$ cat config.mk
export PLATFORM = ihp-sg13g2
export DESIGN_NAME = piso_tx_sched
export DESIGN_NICKNAME = d
export VERILOG_FILES = /design/src/rtl/piso_tx_sched.sv
export SDC_FILE = /design/constraint.sdc
export NUM_CORES = 1
export LEC_CHECK = 0
export CORE_AREA = 20 20 83 86
export DETAILED_ROUTE_END_ITERATION = 8
export DIE_AREA = 0 0 103 106
export DONT_BUFFER_PORTS = 1
export PLACE_DENSITY = 0.66
export SYNTH_ARGS = -nofsm -noshare
export SYNTH_HDL_FRONTEND = slang
export SYNTH_SLANG_ARGS = --single-unit
$ cat constraint.sdc
create_clock -name clock -period 1.15 [get_ports clock]
set_input_delay 0.0575 -clock clock [delete_from_list [all_inputs] [get_ports clock]]
set_output_delay 0.0575 -clock clock [all_outputs]
set_load 0.05 [all_outputs]
$ cat src/rtl/piso_tx_sched.sv
// Round-robin transmit scheduler for a WIDTH-bit PISO: grants one of two word sources,
// drives the PISO load/din, then flags valid/last/source for each serial bit on dout.
module piso_tx_sched #(
    parameter int unsigned WIDTH = 4,
    parameter int unsigned GAP   = 1
) (
    input  logic             clock,
    input  logic             rst,
    input  logic             req0,
    input  logic [WIDTH-1:0] data0,
    output logic             ack0,
    input  logic             req1,
    input  logic [WIDTH-1:0] data1,
    output logic             ack1,
    output logic             piso_load,
    output logic [WIDTH-1:0] piso_din,
    output logic             tx_valid,
    output logic             tx_last,
    output logic             tx_src,
    output logic             busy
);

    localparam int unsigned     CntW    = $clog2(WIDTH + 1);
    localparam logic [CntW-1:0] LastBit = CntW'(WIDTH - 1);
    localparam logic [3:0]      GapLast = 4'(GAP - 1);

    typedef enum logic [1:0] {StIdle, StLoad, StShift, StGap} state_e;

    state_e           state_q, state_d;
    logic [CntW-1:0]  bit_cnt_q, bit_cnt_d;
    logic [3:0]       gap_cnt_q, gap_cnt_d;
    logic             last_src_q, last_src_d;
    logic             ack0_q, ack0_d;
    logic             ack1_q, ack1_d;
    logic             piso_load_q, piso_load_d;
    logic [WIDTH-1:0] piso_din_q, piso_din_d;
    logic             tx_valid_q, tx_valid_d;
    logic             tx_last_q, tx_last_d;
    logic             tx_src_q, tx_src_d;
    logic             busy_q, busy_d;
    logic             any_req;
    logic             winner;

    always_comb begin
        any_req     = req0 | req1;
        // On a tie the source that did not win last time goes next.
        winner      = (req0 & req1) ? ~last_src_q : req1;
        state_d     = state_q;
        bit_cnt_d   = bit_cnt_q;
        gap_cnt_d   = gap_cnt_q;
        last_src_d  = last_src_q;
        piso_din_d  = piso_din_q;
        tx_src_d    = tx_src_q;
        ack0_d      = 1'b0;
        ack1_d      = 1'b0;
        piso_load_d = 1'b0;

        unique case (state_q)
            StIdle: begin
                if (any_req) begin
                    state_d     = StLoad;
                    piso_load_d = 1'b1;
                    ack0_d      = ~winner;
                    ack1_d      = winner;
                    piso_din_d  = winner ? data1 : data0;
                    tx_src_d    = winner;
                    last_src_d  = winner;
                end
            end
            StLoad: begin
                state_d   = StShift;
                bit_cnt_d = '0;
            end
            StShift: begin
                if (bit_cnt_q == LastBit) begin
                    state_d   = (GAP > 0) ? StGap : StIdle;
                    bit_cnt_d = '0;
                    gap_cnt_d = '0;
                end else begin
                    bit_cnt_d = bit_cnt_q + 1'b1;
                end
            end
            StGap: begin
                if (gap_cnt_q == GapLast) begin
                    state_d = StIdle;
                end else begin
                    gap_cnt_d = gap_cnt_q + 1'b1;
                end
            end
            default: state_d = StIdle;
        endcase

        // Status outputs are registered from the next state so they align with dout.
        tx_valid_d = (state_d == StShift);
        tx_last_d  = tx_valid_d && (bit_cnt_d == LastBit);
        busy_d     = (state_d != StIdle);
    end

    always_ff @(posedge clock) begin
        if (rst) begin
            state_q     <= StIdle;
            bit_cnt_q   <= '0;
            gap_cnt_q   <= '0;
            last_src_q  <= 1'b1;
            ack0_q      <= 1'b0;
            ack1_q      <= 1'b0;
            piso_load_q <= 1'b0;
            piso_din_q  <= '0;
            tx_valid_q  <= 1'b0;
            tx_last_q   <= 1'b0;
            tx_src_q    <= 1'b0;
            busy_q      <= 1'b0;
        end else begin
            state_q     <= state_d;
            bit_cnt_q   <= bit_cnt_d;
            gap_cnt_q   <= gap_cnt_d;
            last_src_q  <= last_src_d;
            ack0_q      <= ack0_d;
            ack1_q      <= ack1_d;
            piso_load_q <= piso_load_d;
            piso_din_q  <= piso_din_d;
            tx_valid_q  <= tx_valid_d;
            tx_last_q   <= tx_last_d;
            tx_src_q    <= tx_src_d;
            busy_q      <= busy_d;
        end
    end

    assign ack0      = ack0_q;
    assign ack1      = ack1_q;
    assign piso_load = piso_load_q;
    assign piso_din  = piso_din_q;
    assign tx_valid  = tx_valid_q;
    assign tx_last   = tx_last_q;
    assign tx_src    = tx_src_q;
    assign busy      = busy_q;

endmodule

==> run_results.csv, run 1 <==
group,metric,value,unit
run_status,outcome,"finished, final reports clean",
power_and_ir_drop,max-vdd-ir-drop,0.00495,V
die,floorplan.tapcells,0,
timing,worst_hold_margin,14.5,ps
cells_and_area,fin_area,2100,um^2
timing,final.min_clock_period,985,ps
min_path,holdCritPathClass,"in2reg",
worst_setup_path,timing.critical_path.slowest_cell_delay,250,ps
clock_tree,number_of_hold_buffers_added_after_cts,1,
cells_and_area,fraction_of_layout_instances_using_a_drive_strength_above_1,8.03,%
synthesis,summed_instance_area_of_the_synthesized_netlist,1880,um^2
synthesis,yosysTopAreaCellShare,54.7,%
placed_design,gpl.final_weighted_congestion,0.468,
global_route,first_global_vias,791,
run,maxCapViolCount,0,
timing,grt_setup_unrepaired,"no",
clock_tree,clk_slew_on_worst_s_h_paths,70,ps
route,drt_iter0_drc,32,
route,route.detailed.vias_per_inst,5.79,
route,first_pass_iters,4,
timing,fin_ws,165,ps
die,floorplan.rows,16,
global_route,global_route.usage.total,4.28,%
synthesis,synth.cells.most_frequent,"dfrbpq_1 (21), a21oi_1 (14), nand3b_1 (7), nor2_1 (7)",
timing,fin_skew,12.8,ps
synthesis,postSynth.topFlopCell,"dfrbpq_1",
power_and_ir_drop,power_leakage,0.110,uW
cells_and_area,area_growth_syn_to_layout,11.9,%
global_route,grt_max_degree,20,
clock_tree,htreeDepth,2,
timing,maxSlewViolCount,0,
cells_and_area,diodes,0,
power_and_ir_drop,p_per_area,720,nW/um^2
die,floorplan.die.height,106,um
die,io_pins,23,
worst_setup_path,timing.critical_path.slowest_stage_cell,"dfrbpq_1",
timing,min_period_over_period,85.6,%
clock_tree,cts.repair.resized,0,
synthesis,synth_area_leader_cell,"dfrbpq_1",
worst_setup_path,worst-setup-path-type,"reg2reg",
worst_setup_path,crit_required,1220,ps
worst_setup_path,path_max_fanout,6,
synthesis,synth_seq_area_share,54.7,%
route,detailroute.via_count,793,
global_route,number_of_antenna_violations_at_the_first_check_in_global_routing,0,
cells_and_area,layout.nets,148,
synthesis,ys_ff_latch,21,
clock_tree,cts_tree,"done",
synthesis,yosysWarnings,1,
synthesis,synthMostInstantiatedCell,"dfrbpq_1",
global_route,grt_pass1_wl,4980,um
timing,max_frequency,1.02,GHz
route,drc_errors,0,
timing,final-setup-viol-count,0,
synthesis,syn_area_per_cell,17.8,um^2
placed_design,placed_cell_area,2000,um^2
synthesis,synth_cell_types,27,
placed_design,port_buffers,0,
clock_tree,skew_pair_late_insertion_delay,190,ps
cells_and_area,core_occupancy_in_the_finished_layout,55.8,%
clock_tree,cts_post_setup_buffers_inserted,0,
worst_setup_path,worstPathCellList,"inv_1 > nor2_1 > nand4_1 > a21oi_1",
timing,fin_tns_setup,0,ps
clock_tree,clk_sinks,21,
timing,timing.max_slew.rel_slack,90.3,%
worst_setup_path,timing.critical_path.from_type,"flip-flop",
worst_setup_path,setup.worst_path.end_class,"flip-flop",
placed_design,place_ws,211,ps
synthesis,netlist_top_cells_area,"dfrbpq_1 (55%), a21oi_1 (6.8%), nand3b_1 (4.7%)",
timing,tightest_slew,243,ps
clock_tree,cts-buffers-inserted,5,
global_route,globalRoute.totalOverflow,0,
timing,timing_hold_violations_final,0,
die,die_width,103,um
die,fp.coreArea,3770,um^2
cells_and_area,fillCellCount,221,
route,routedWlPerCell,22.8,um
timing,max_fanout_violation_count,0,
clock_tree,ctsRootBufferMaster,"buf_2",
die,dieArea,10900,um^2
route,antenna_violating_nets_post_route,0,
clock_tree,clockBufferDepth,2,
synthesis,post_synth_inst_count,106,
route,drt-total-wl,3120,um
placed_design,place_hpwl,2320,um
die,floorplan.initialDensity,49.9,%
worst_setup_path,cp.arrival,1050,ps
routing by layer:
| layer | global-route usage [%] | vias to the layer above | routed length (um) |
|---|---|---|---|
| Metal1 | - | 430 | - |
| Metal2 | 12.2 | 351 | 1860 |
| Metal3 | 5.86 | 12 | 1230 |
| Metal5 | 0 | - | 0 |
| Metal4 | 0 | 0 | 31 |
power by group:
group / switching [uW] / internal (uW) / total (uW)
logic: 77.5 / 52.2 / 130
registers: 91.1 / 1050 / 1140
clock network: 154 / 94.7 / 248
final timing paths:
kind | startpoint | end | slack, ps | depth (start not counted)
worst max-delay path | state_q[1] | gap_cnt_q[2] | 170 | 4
worst min-delay path | req1 | last_src_q | 10 | 2
worst max register to register | state_q[1] | gap_cnt_q[2] | 170 | 4
worst min register to register | bit_cnt_q[2] | tx_last | 280 | 1
sequential cells by signal (all words and copies together) (netlist names):
name / cells
piso_load: 1
state_q: 2
ack0: 1
last_src_q: 1
ack1: 1
gap_cnt_q: 4
tx_last: 1
bit_cnt_q: 3
busy: 1
tx_valid: 1
tx_src: 1
piso_din: 4
stage by stage:
stage | std cells | total power, uW
after floorplan | 126 | 1250
after global placement | 125 | 1270
after detailed placement | 125 | 1280
after CTS | 134 | 1520
after global routing | 137 | 1580
final | 137 | 1520
critical path, delay by kind of cell (launching register included):
| kind | cells | cell delay, ps |
|---|---|---|
| and+or+nand+nor | 2 | 380 |
| DFF | 1 | 250 |
| buffers and inverters | 1 | 130 |
| AOI/OAI and AO/OA | 1 | 100 |
cells in the final DEF (no fill, tap or decap), types with 4 or more instances in the layout:
cell / Yosys / final
dfrbpq_1: 21 / 21
tiehi: 1 / 21
a21oi_1: 14 / 14
nand3b_1: 7 / 7
inv_1: 4 / 7
nor2_1: 7 / 7
buf_1: 3 / 7
a21o_1: 6 / 6
nor2b_1: 6 / 6
nand2_1: 5 / 5
o21ai_1: 5 / 5
buf_2: 0 / 5
nor3_1: 4 / 4
nand3_1: 4 / 4
logic make-up (layout without fill, tap and decap cells):
| group | Yosys count | after routing | share of synthesized area (%) |
|---|---|---|---|
| muxes | 1 | 1 | 0.964 |
| buffers and inverters | 10 | 21 | 4.24 |
| AOI/OAI and AO/OA | 28 | 28 | 15.1 |
| other | 1 | 21 | 0.386 |
| and+or+nand+nor | 45 | 45 | 24.6 |
| DFF | 21 | 21 | 54.7 |
layout make-up:
cell class / count / area (um^2) / share of cell area (%)
Timing Repair Buffer: 8 / 67.1 / 3.19
Clock inverter: 3 / 16.3 / 0.776
Tie cell: 21 / 152 / 7.24
Clock buffer: 5 / 45.4 / 2.16
Multi-Input combinational cell: 74 / 766 / 36.4
Sequential cell: 21 / 1030 / 48.9
Inverter: 5 / 29.0 / 1.38
(Power assumes the default switching activity.)
==> run 2, diff against run 1 <==
SETUP_SLACK_MARGIN = 0.5   (was default)
==> run 2 against run 1 <==
Net effect:
- largest power group unchanged
- die area unchanged
- combinational power increased by 65%
- the flow now finishes with violations (hold timing)
- via count increased by 13%
- highest routed layer unchanged
- clock power about the same
- final area increased by 19%
- count of clock-buffer cells in the layout unchanged
- sequential cell count unchanged
- register-to-register slack improved by 170 ps
- critical path type unchanged
==> run_results.csv, run 2 (synthesis gave the netlist of run 1 again) <==
group,metric,value,unit
global_route,grt_pass1_wl,5370,um
min_path,worstHoldPathCells,1,
route,detailroute.via_count,900,
cells_and_area,fillCellCount,182,
worst_setup_path,crit_required,1220,ps
timing,fin_tns_setup,0,ps
route,drt-total-wl,3540,um
timing,min_period_over_period,70.8,%
worst_setup_path,crit-reg2reg-launch,"state_q[1]",
die,floorplan.tapcells,0,
clock_tree,clockBufferDepth,2,
clock_tree,cts_tree,"done",
timing,timing_hold_violations_final,19,
timing,tightest_slew,246,ps
placed_design,place_hpwl,2270,um
clock_tree,cts-buffers-inserted,5,
timing,timing.max_slew.rel_slack,90.2,%
placed_design,placed_cell_area,2020,um^2
cells_and_area,diodes,0,
cells_and_area,leading_cell_types_in_the_layout_fill_and_taps_excluded,"tiehi (21), buf_1 (14), dfrbpq_1 (13), buf_2 (13), a21oi_1 (11)",
run,maxCapViolCount,0,
min_path,hp-start,"rst",
timing,final-setup-viol-count,0,
route,antenna_violating_nets_post_route,0,
power_and_ir_drop,max-vdd-ir-drop,0.00509,V
route,routedWlPerCell,22.2,um
global_route,first_global_vias,838,
worst_setup_path,timing.critical_path.from_type,"flip-flop",
cells_and_area,layout.nets,170,
die,fp.coreArea,3770,um^2
cells_and_area,commonest_non_fill_non_tap_cell_in_the_layout,"tiehi",
worst_setup_path,path_max_fanout,6,
power_and_ir_drop,power_leakage,0.0945,uW
worst_setup_path,worst-setup-path-type,"reg2reg",
placed_design,port_buffers,0,
route,first_pass_iters,4,
worst_setup_path,setup.worst_path.end_class,"flip-flop",
timing,final.min_clock_period,814,ps
timing,grt_setup_unrepaired,"yes",
run_status,outcome,"complete, but fails checks",
die,io_pins,23,
cells_and_area,fraction_of_layout_instances_using_a_drive_strength_above_1,32.1,%
global_route,number_of_antenna_violations_at_the_first_check_in_global_routing,0,
global_route,globalRoute.totalOverflow,0,
route,route.detailed.vias_per_inst,5.66,
die,die_width,103,um
clock_tree,clk_sinks,21,
die,floorplan.rows,16,
cells_and_area,fin_area,2500,um^2
worst_setup_path,timing.critical_path.slowest_cell_delay,230,ps
worst_setup_path,timing.critical_path.max_delay_family,"compound AO/OA/AOI/OAI gates",
worst_setup_path,worstPathCellList,"buf_8 > inv_4 > a21o_2 > a21o_1 > a21oi_2",
die,dieArea,10900,um^2
worst_setup_path,timing.critical_path.slowest_stage_cell,"dfrbpq_2",
timing,maxSlewViolCount,0,
clock_tree,clk_slew_on_worst_s_h_paths,70,ps
clock_tree,htreeDepth,2,
timing,max_fanout_violation_count,0,
timing,fin_ws,336,ps
cells_and_area,area_growth_syn_to_layout,32.8,%
route,drt_iter0_drc,65,
placed_design,place_ws,274,ps
min_path,holdCritPathClass,"in2reg",
timing,fin_skew,12.1,ps
power_and_ir_drop,p_per_area,642,nW/um^2
worst_setup_path,cp.arrival,890,ps
run_status,failed_checks,"hold timing",
worst_setup_path,reg2regPathDepth,5,
cells_and_area,core_occupancy_in_the_finished_layout,66.2,%
timing,max_frequency,1.23,GHz
route,drc_errors,0,
global_route,global_route.usage.total,4.54,%
clock_tree,skew_pair_late_insertion_delay,190,ps
worst_setup_path,rr_endpoint,"state_q[0]",
min_path,timing.hold.worst_endpoint,"gap_cnt_q[2]",
timing,worst_hold_margin,-90.1,ps
clock_tree,ctsRootBufferMaster,"buf_2",
global_route,grt_max_degree,20,
worst_setup_path,timing.reg2reg.setup_slack,340,ps
die,floorplan.die.height,106,um
placed_design,gpl.final_weighted_congestion,0.500,
worst_setup_path,critical_path_buf_inv_count,2,
die,floorplan.initialDensity,49.9,%
-- run 2: cell types whose count changed in the layout (fill, tap and decap cells not counted), sizes merged --
cell  delta
buf     +22
-- run 2: layer usage --
| metal | routed length [um] | share of wire, % | global-route usage (%) |
|---|---|---|---|
| Metal2 | 2150 | 61 | 13.1 |
| Metal3 | 1280 | 36 | 6.16 |
| Metal4 | 102 | 2.9 | 0 |
| Metal5 | 0 | 0 | 0 |
-- run 2: repair_timing --
item / in CTS / in global routing
setup buffers: 16 / 9
hold endpoints to repair: 19 / 20
resized for setup: 26 / 14
cloned: 0 / 0
setup endpoints to repair: 21 / 21
pin swaps: 12 / 14
-- run 2: layout make-up --
cell class / instances / area (um^2) / share of cell area (%)
clock buffers: 5 / 45.4 / 1.82
clock inverters: 3 / 16.3 / 0.654
inverters: 5 / 39.9 / 1.60
multi-input cells: 74 / 846 / 33.8
flip-flops and latches: 21 / 1040 / 41.8
tie cells: 21 / 152 / 6.10
repair buffers: 30 / 356 / 14.2
-- run 2: metrics by stage --
step	hold WS (ps)	std cells	power, uW
floorplan	246	126	1260
global placement	122	125	1280
detailed placement	122	125	1280
CTS	-89.9	149	1570
global route	-104	159	1650
finish	-90.1	159	1600
-- run 2: power breakdown --
| part | total [uW] | switching (uW) | internal (uW) |
|---|---|---|---|
| sequential | 1140 | 87.7 | 1050 |
| combinational | 215 | 104 | 111 |
| clock | 251 | 157 | 94.8 |
-- run 2: worst max-delay path by stage --
| stage | startpoint | endpoint | slack [ps] | depth (start not counted) |
|---|---|---|---|---|
| final | state_q[1] | state_q[0] | 340 | 5 |
| after CTS | state_q[1] | piso_din[3] | 360 | 5 |
| after detailed placement | state_q[0] | piso_din[3] | 270 | 5 |
| after global routing | bit_cnt_q[2] | tx_valid | 280 | 6 |
| after global placement | bit_cnt_q[0] | state_q[0] | 320 | 4 |
| after floorplan | state_q[0] | piso_din[0] | 380 | 5 |
==> run 3, diff against run 2 <==
clock period = 0.8 ns   (was 1.15 ns; I/O delays follow)
==> run 3 against run 2 <==
Net effect:
- via count down 1.7%
- sequential cell count unchanged
- global-route usage up 0.36 points
- the run still ends with hold timing unresolved
- setup slack worse by 330 ps
- clock power up 46%
- non-clock buffer count down 4
- combinational power up 19%
- power up 42%
==> run_results.csv, run 3 (synthesis gave the netlist of run 1 again) <==
group,metric,value,unit
run_status,outcome,"complete, but fails checks",
run_status,failed_checks,"hold timing",
die,dieArea,10900,um^2
die,floorplan.initialDensity,49.9,%
placed_design,place_ws,3.50,ps
timing,max_fanout_violation_count,0,
global_route,globalRoute.totalOverflow,0,
worst_setup_path,worst-setup-path-type,"reg2reg",
die,io_pins,23,
cells_and_area,fin_area,2380,um^2
route,route.detailed.vias_per_inst,5.71,
cells_and_area,fraction_of_layout_instances_using_a_drive_strength_above_1,32.3,%
power_and_ir_drop,max-vdd-ir-drop,0.00600,V
timing,timing.max_slew.rel_slack,91.4,%
cells_and_area,diodes,0,
die,floorplan.rows,16,
timing,timing_hold_violations_final,21,
die,floorplan.die.height,106,um
cells_and_area,commonest_non_fill_non_tap_cell_in_the_layout,"tiehi",
worst_setup_path,setup.worst_path.end_class,"flip-flop",
timing,max_frequency,1.26,GHz
clock_tree,clk_sinks,21,
global_route,number_of_antenna_violations_at_the_first_check_in_global_routing,0,
cells_and_area,leading_cell_types_in_the_layout_fill_and_taps_excluded,"tiehi (21), dfrbpq_2 (19), buf_1 (19)",
global_route,grt_max_degree,20,
placed_design,place_hpwl,2330,um
clock_tree,clockBufferDepth,2,
timing,final.min_clock_period,795,ps
route,drt_iter0_drc,27,
worst_setup_path,path_max_fanout,8,
placed_design,port_buffers,0,
clock_tree,clk_slew_on_worst_s_h_paths,70,ps
run,maxCapViolCount,0,
clock_tree,cts_tree,"done",
timing,worst_hold_margin,-122,ps
route,routedWlPerCell,23.3,um
timing,grt_setup_unrepaired,"yes",
route,detailroute.via_count,885,
clock_tree,htreeDepth,2,
worst_setup_path,crit_required,880,ps
die,fp.coreArea,3770,um^2
clock_tree,cts-buffers-inserted,5,
placed_design,gpl.final_weighted_congestion,0.493,
timing,fin_skew,11.0,ps
worst_setup_path,timing.critical_path.from_type,"flip-flop",
worst_setup_path,cp.arrival,880,ps
timing,tightest_slew,217,ps
route,drt-total-wl,3610,um
global_route,global_route.usage.total,4.89,%
clock_tree,skew_pair_late_insertion_delay,200,ps
global_route,first_global_vias,828,
power_and_ir_drop,p_per_area,957,nW/um^2
route,drc_errors,0,
min_path,holdCritPathClass,"in2reg",
route,antenna_violating_nets_post_route,0,
power_and_ir_drop,post-layout-total-power,2280,uW
die,die_width,103,um
timing,final-setup-viol-count,0,
cells_and_area,area_growth_syn_to_layout,26.3,%
die,floorplan.tapcells,0,
route,first_pass_iters,4,
placed_design,placed_cell_area,2120,um^2
cells_and_area,layout.nets,166,
timing,maxSlewViolCount,0,
power_and_ir_drop,power_leakage,0.0983,uW
global_route,grt_pass1_wl,5540,um
timing,min_period_over_period,99.4,%
clock_tree,ctsRootBufferMaster,"buf_2",
timing,fin_ws,4.67,ps
run 3: changes by cell type in the layout (fill, tap and decap cells not counted), sizes merged:
| cell | change |
|---|---|
| dlygate4sd3 | -1 |
| buf | -3 |
run 3: worst max-delay path, cell delays in order, from the launching register on:
cell and delay, ps:
dfrbpq_2 220, nor2_2 60, o21ai_1 110, buf_8 110, nor2b_2 80, nor3_2 90
run 3: layout make-up:
| cell class | instances | area, um^2 |
|---|---|---|
| fillers | 197 | 1400 |
| flip-flops and latches | 21 | 1060 |
| multi-input cells | 74 | 833 |
| repair buffers | 26 | 236 |
| tie cells | 21 | 152 |
| clock buffers | 5 | 45.4 |
| inverters | 5 | 30.8 |
| clock inverters | 3 | 16.3 |
run 3: stage by stage:
step / utilization [%] / setup TNS, ps / cells
4_1_cts: 62.3 / -7.06 / 153
3_3_place_gp: 56.1 / 0 / 132
6_report: 63.0 / 0 / 155
5_1_grt: 63.0 / -515 / 155
3_5_place_dp: 56.1 / 0 / 132
2_1_floorplan: - / 0 / 126
run 3: per-layer routing:
metal | wire, um | share of wire [%] | GRT usage, % | vias up
Metal5 | 0 | 0 | 0 | -
Metal4 | 94 | 2.6 | 0.184 | 0
Metal3 | 1360 | 38 | 6.48 | 21
Metal2 | 2150 | 60 | 14.1 | 393
Metal1 | - | - | - | 471
run 3: timing repair:
| item | CTS | global route |
|---|---|---|
| endpoints found under the hold margin | 21 | 21 |
| pin swaps | 13 | 14 |
| gates resized for setup | 16 | 4 |
| setup buffers | 13 | 2 |
| endpoints found under the setup margin | 32 | 32 |
run 3: path summary, 6_finish.rpt:
kind | startpoint | end | slack [ps] | cells past startpoint
setup / recovery | state_q[0] | piso_din[3] | 5 | 5
hold / removal | rst | state_q[0] | -120 | 1
setup reg to reg | state_q[0] | piso_din[3] | 5 | 5
hold reg to reg | last_src_q | last_src_q | 340 | 2
run 3: where the power goes:
| part | internal, uW | switching [uW] |
|---|---|---|
| combinational | 122 | 133 |
| sequential | 1530 | 127 |
| clock | 136 | 231 |
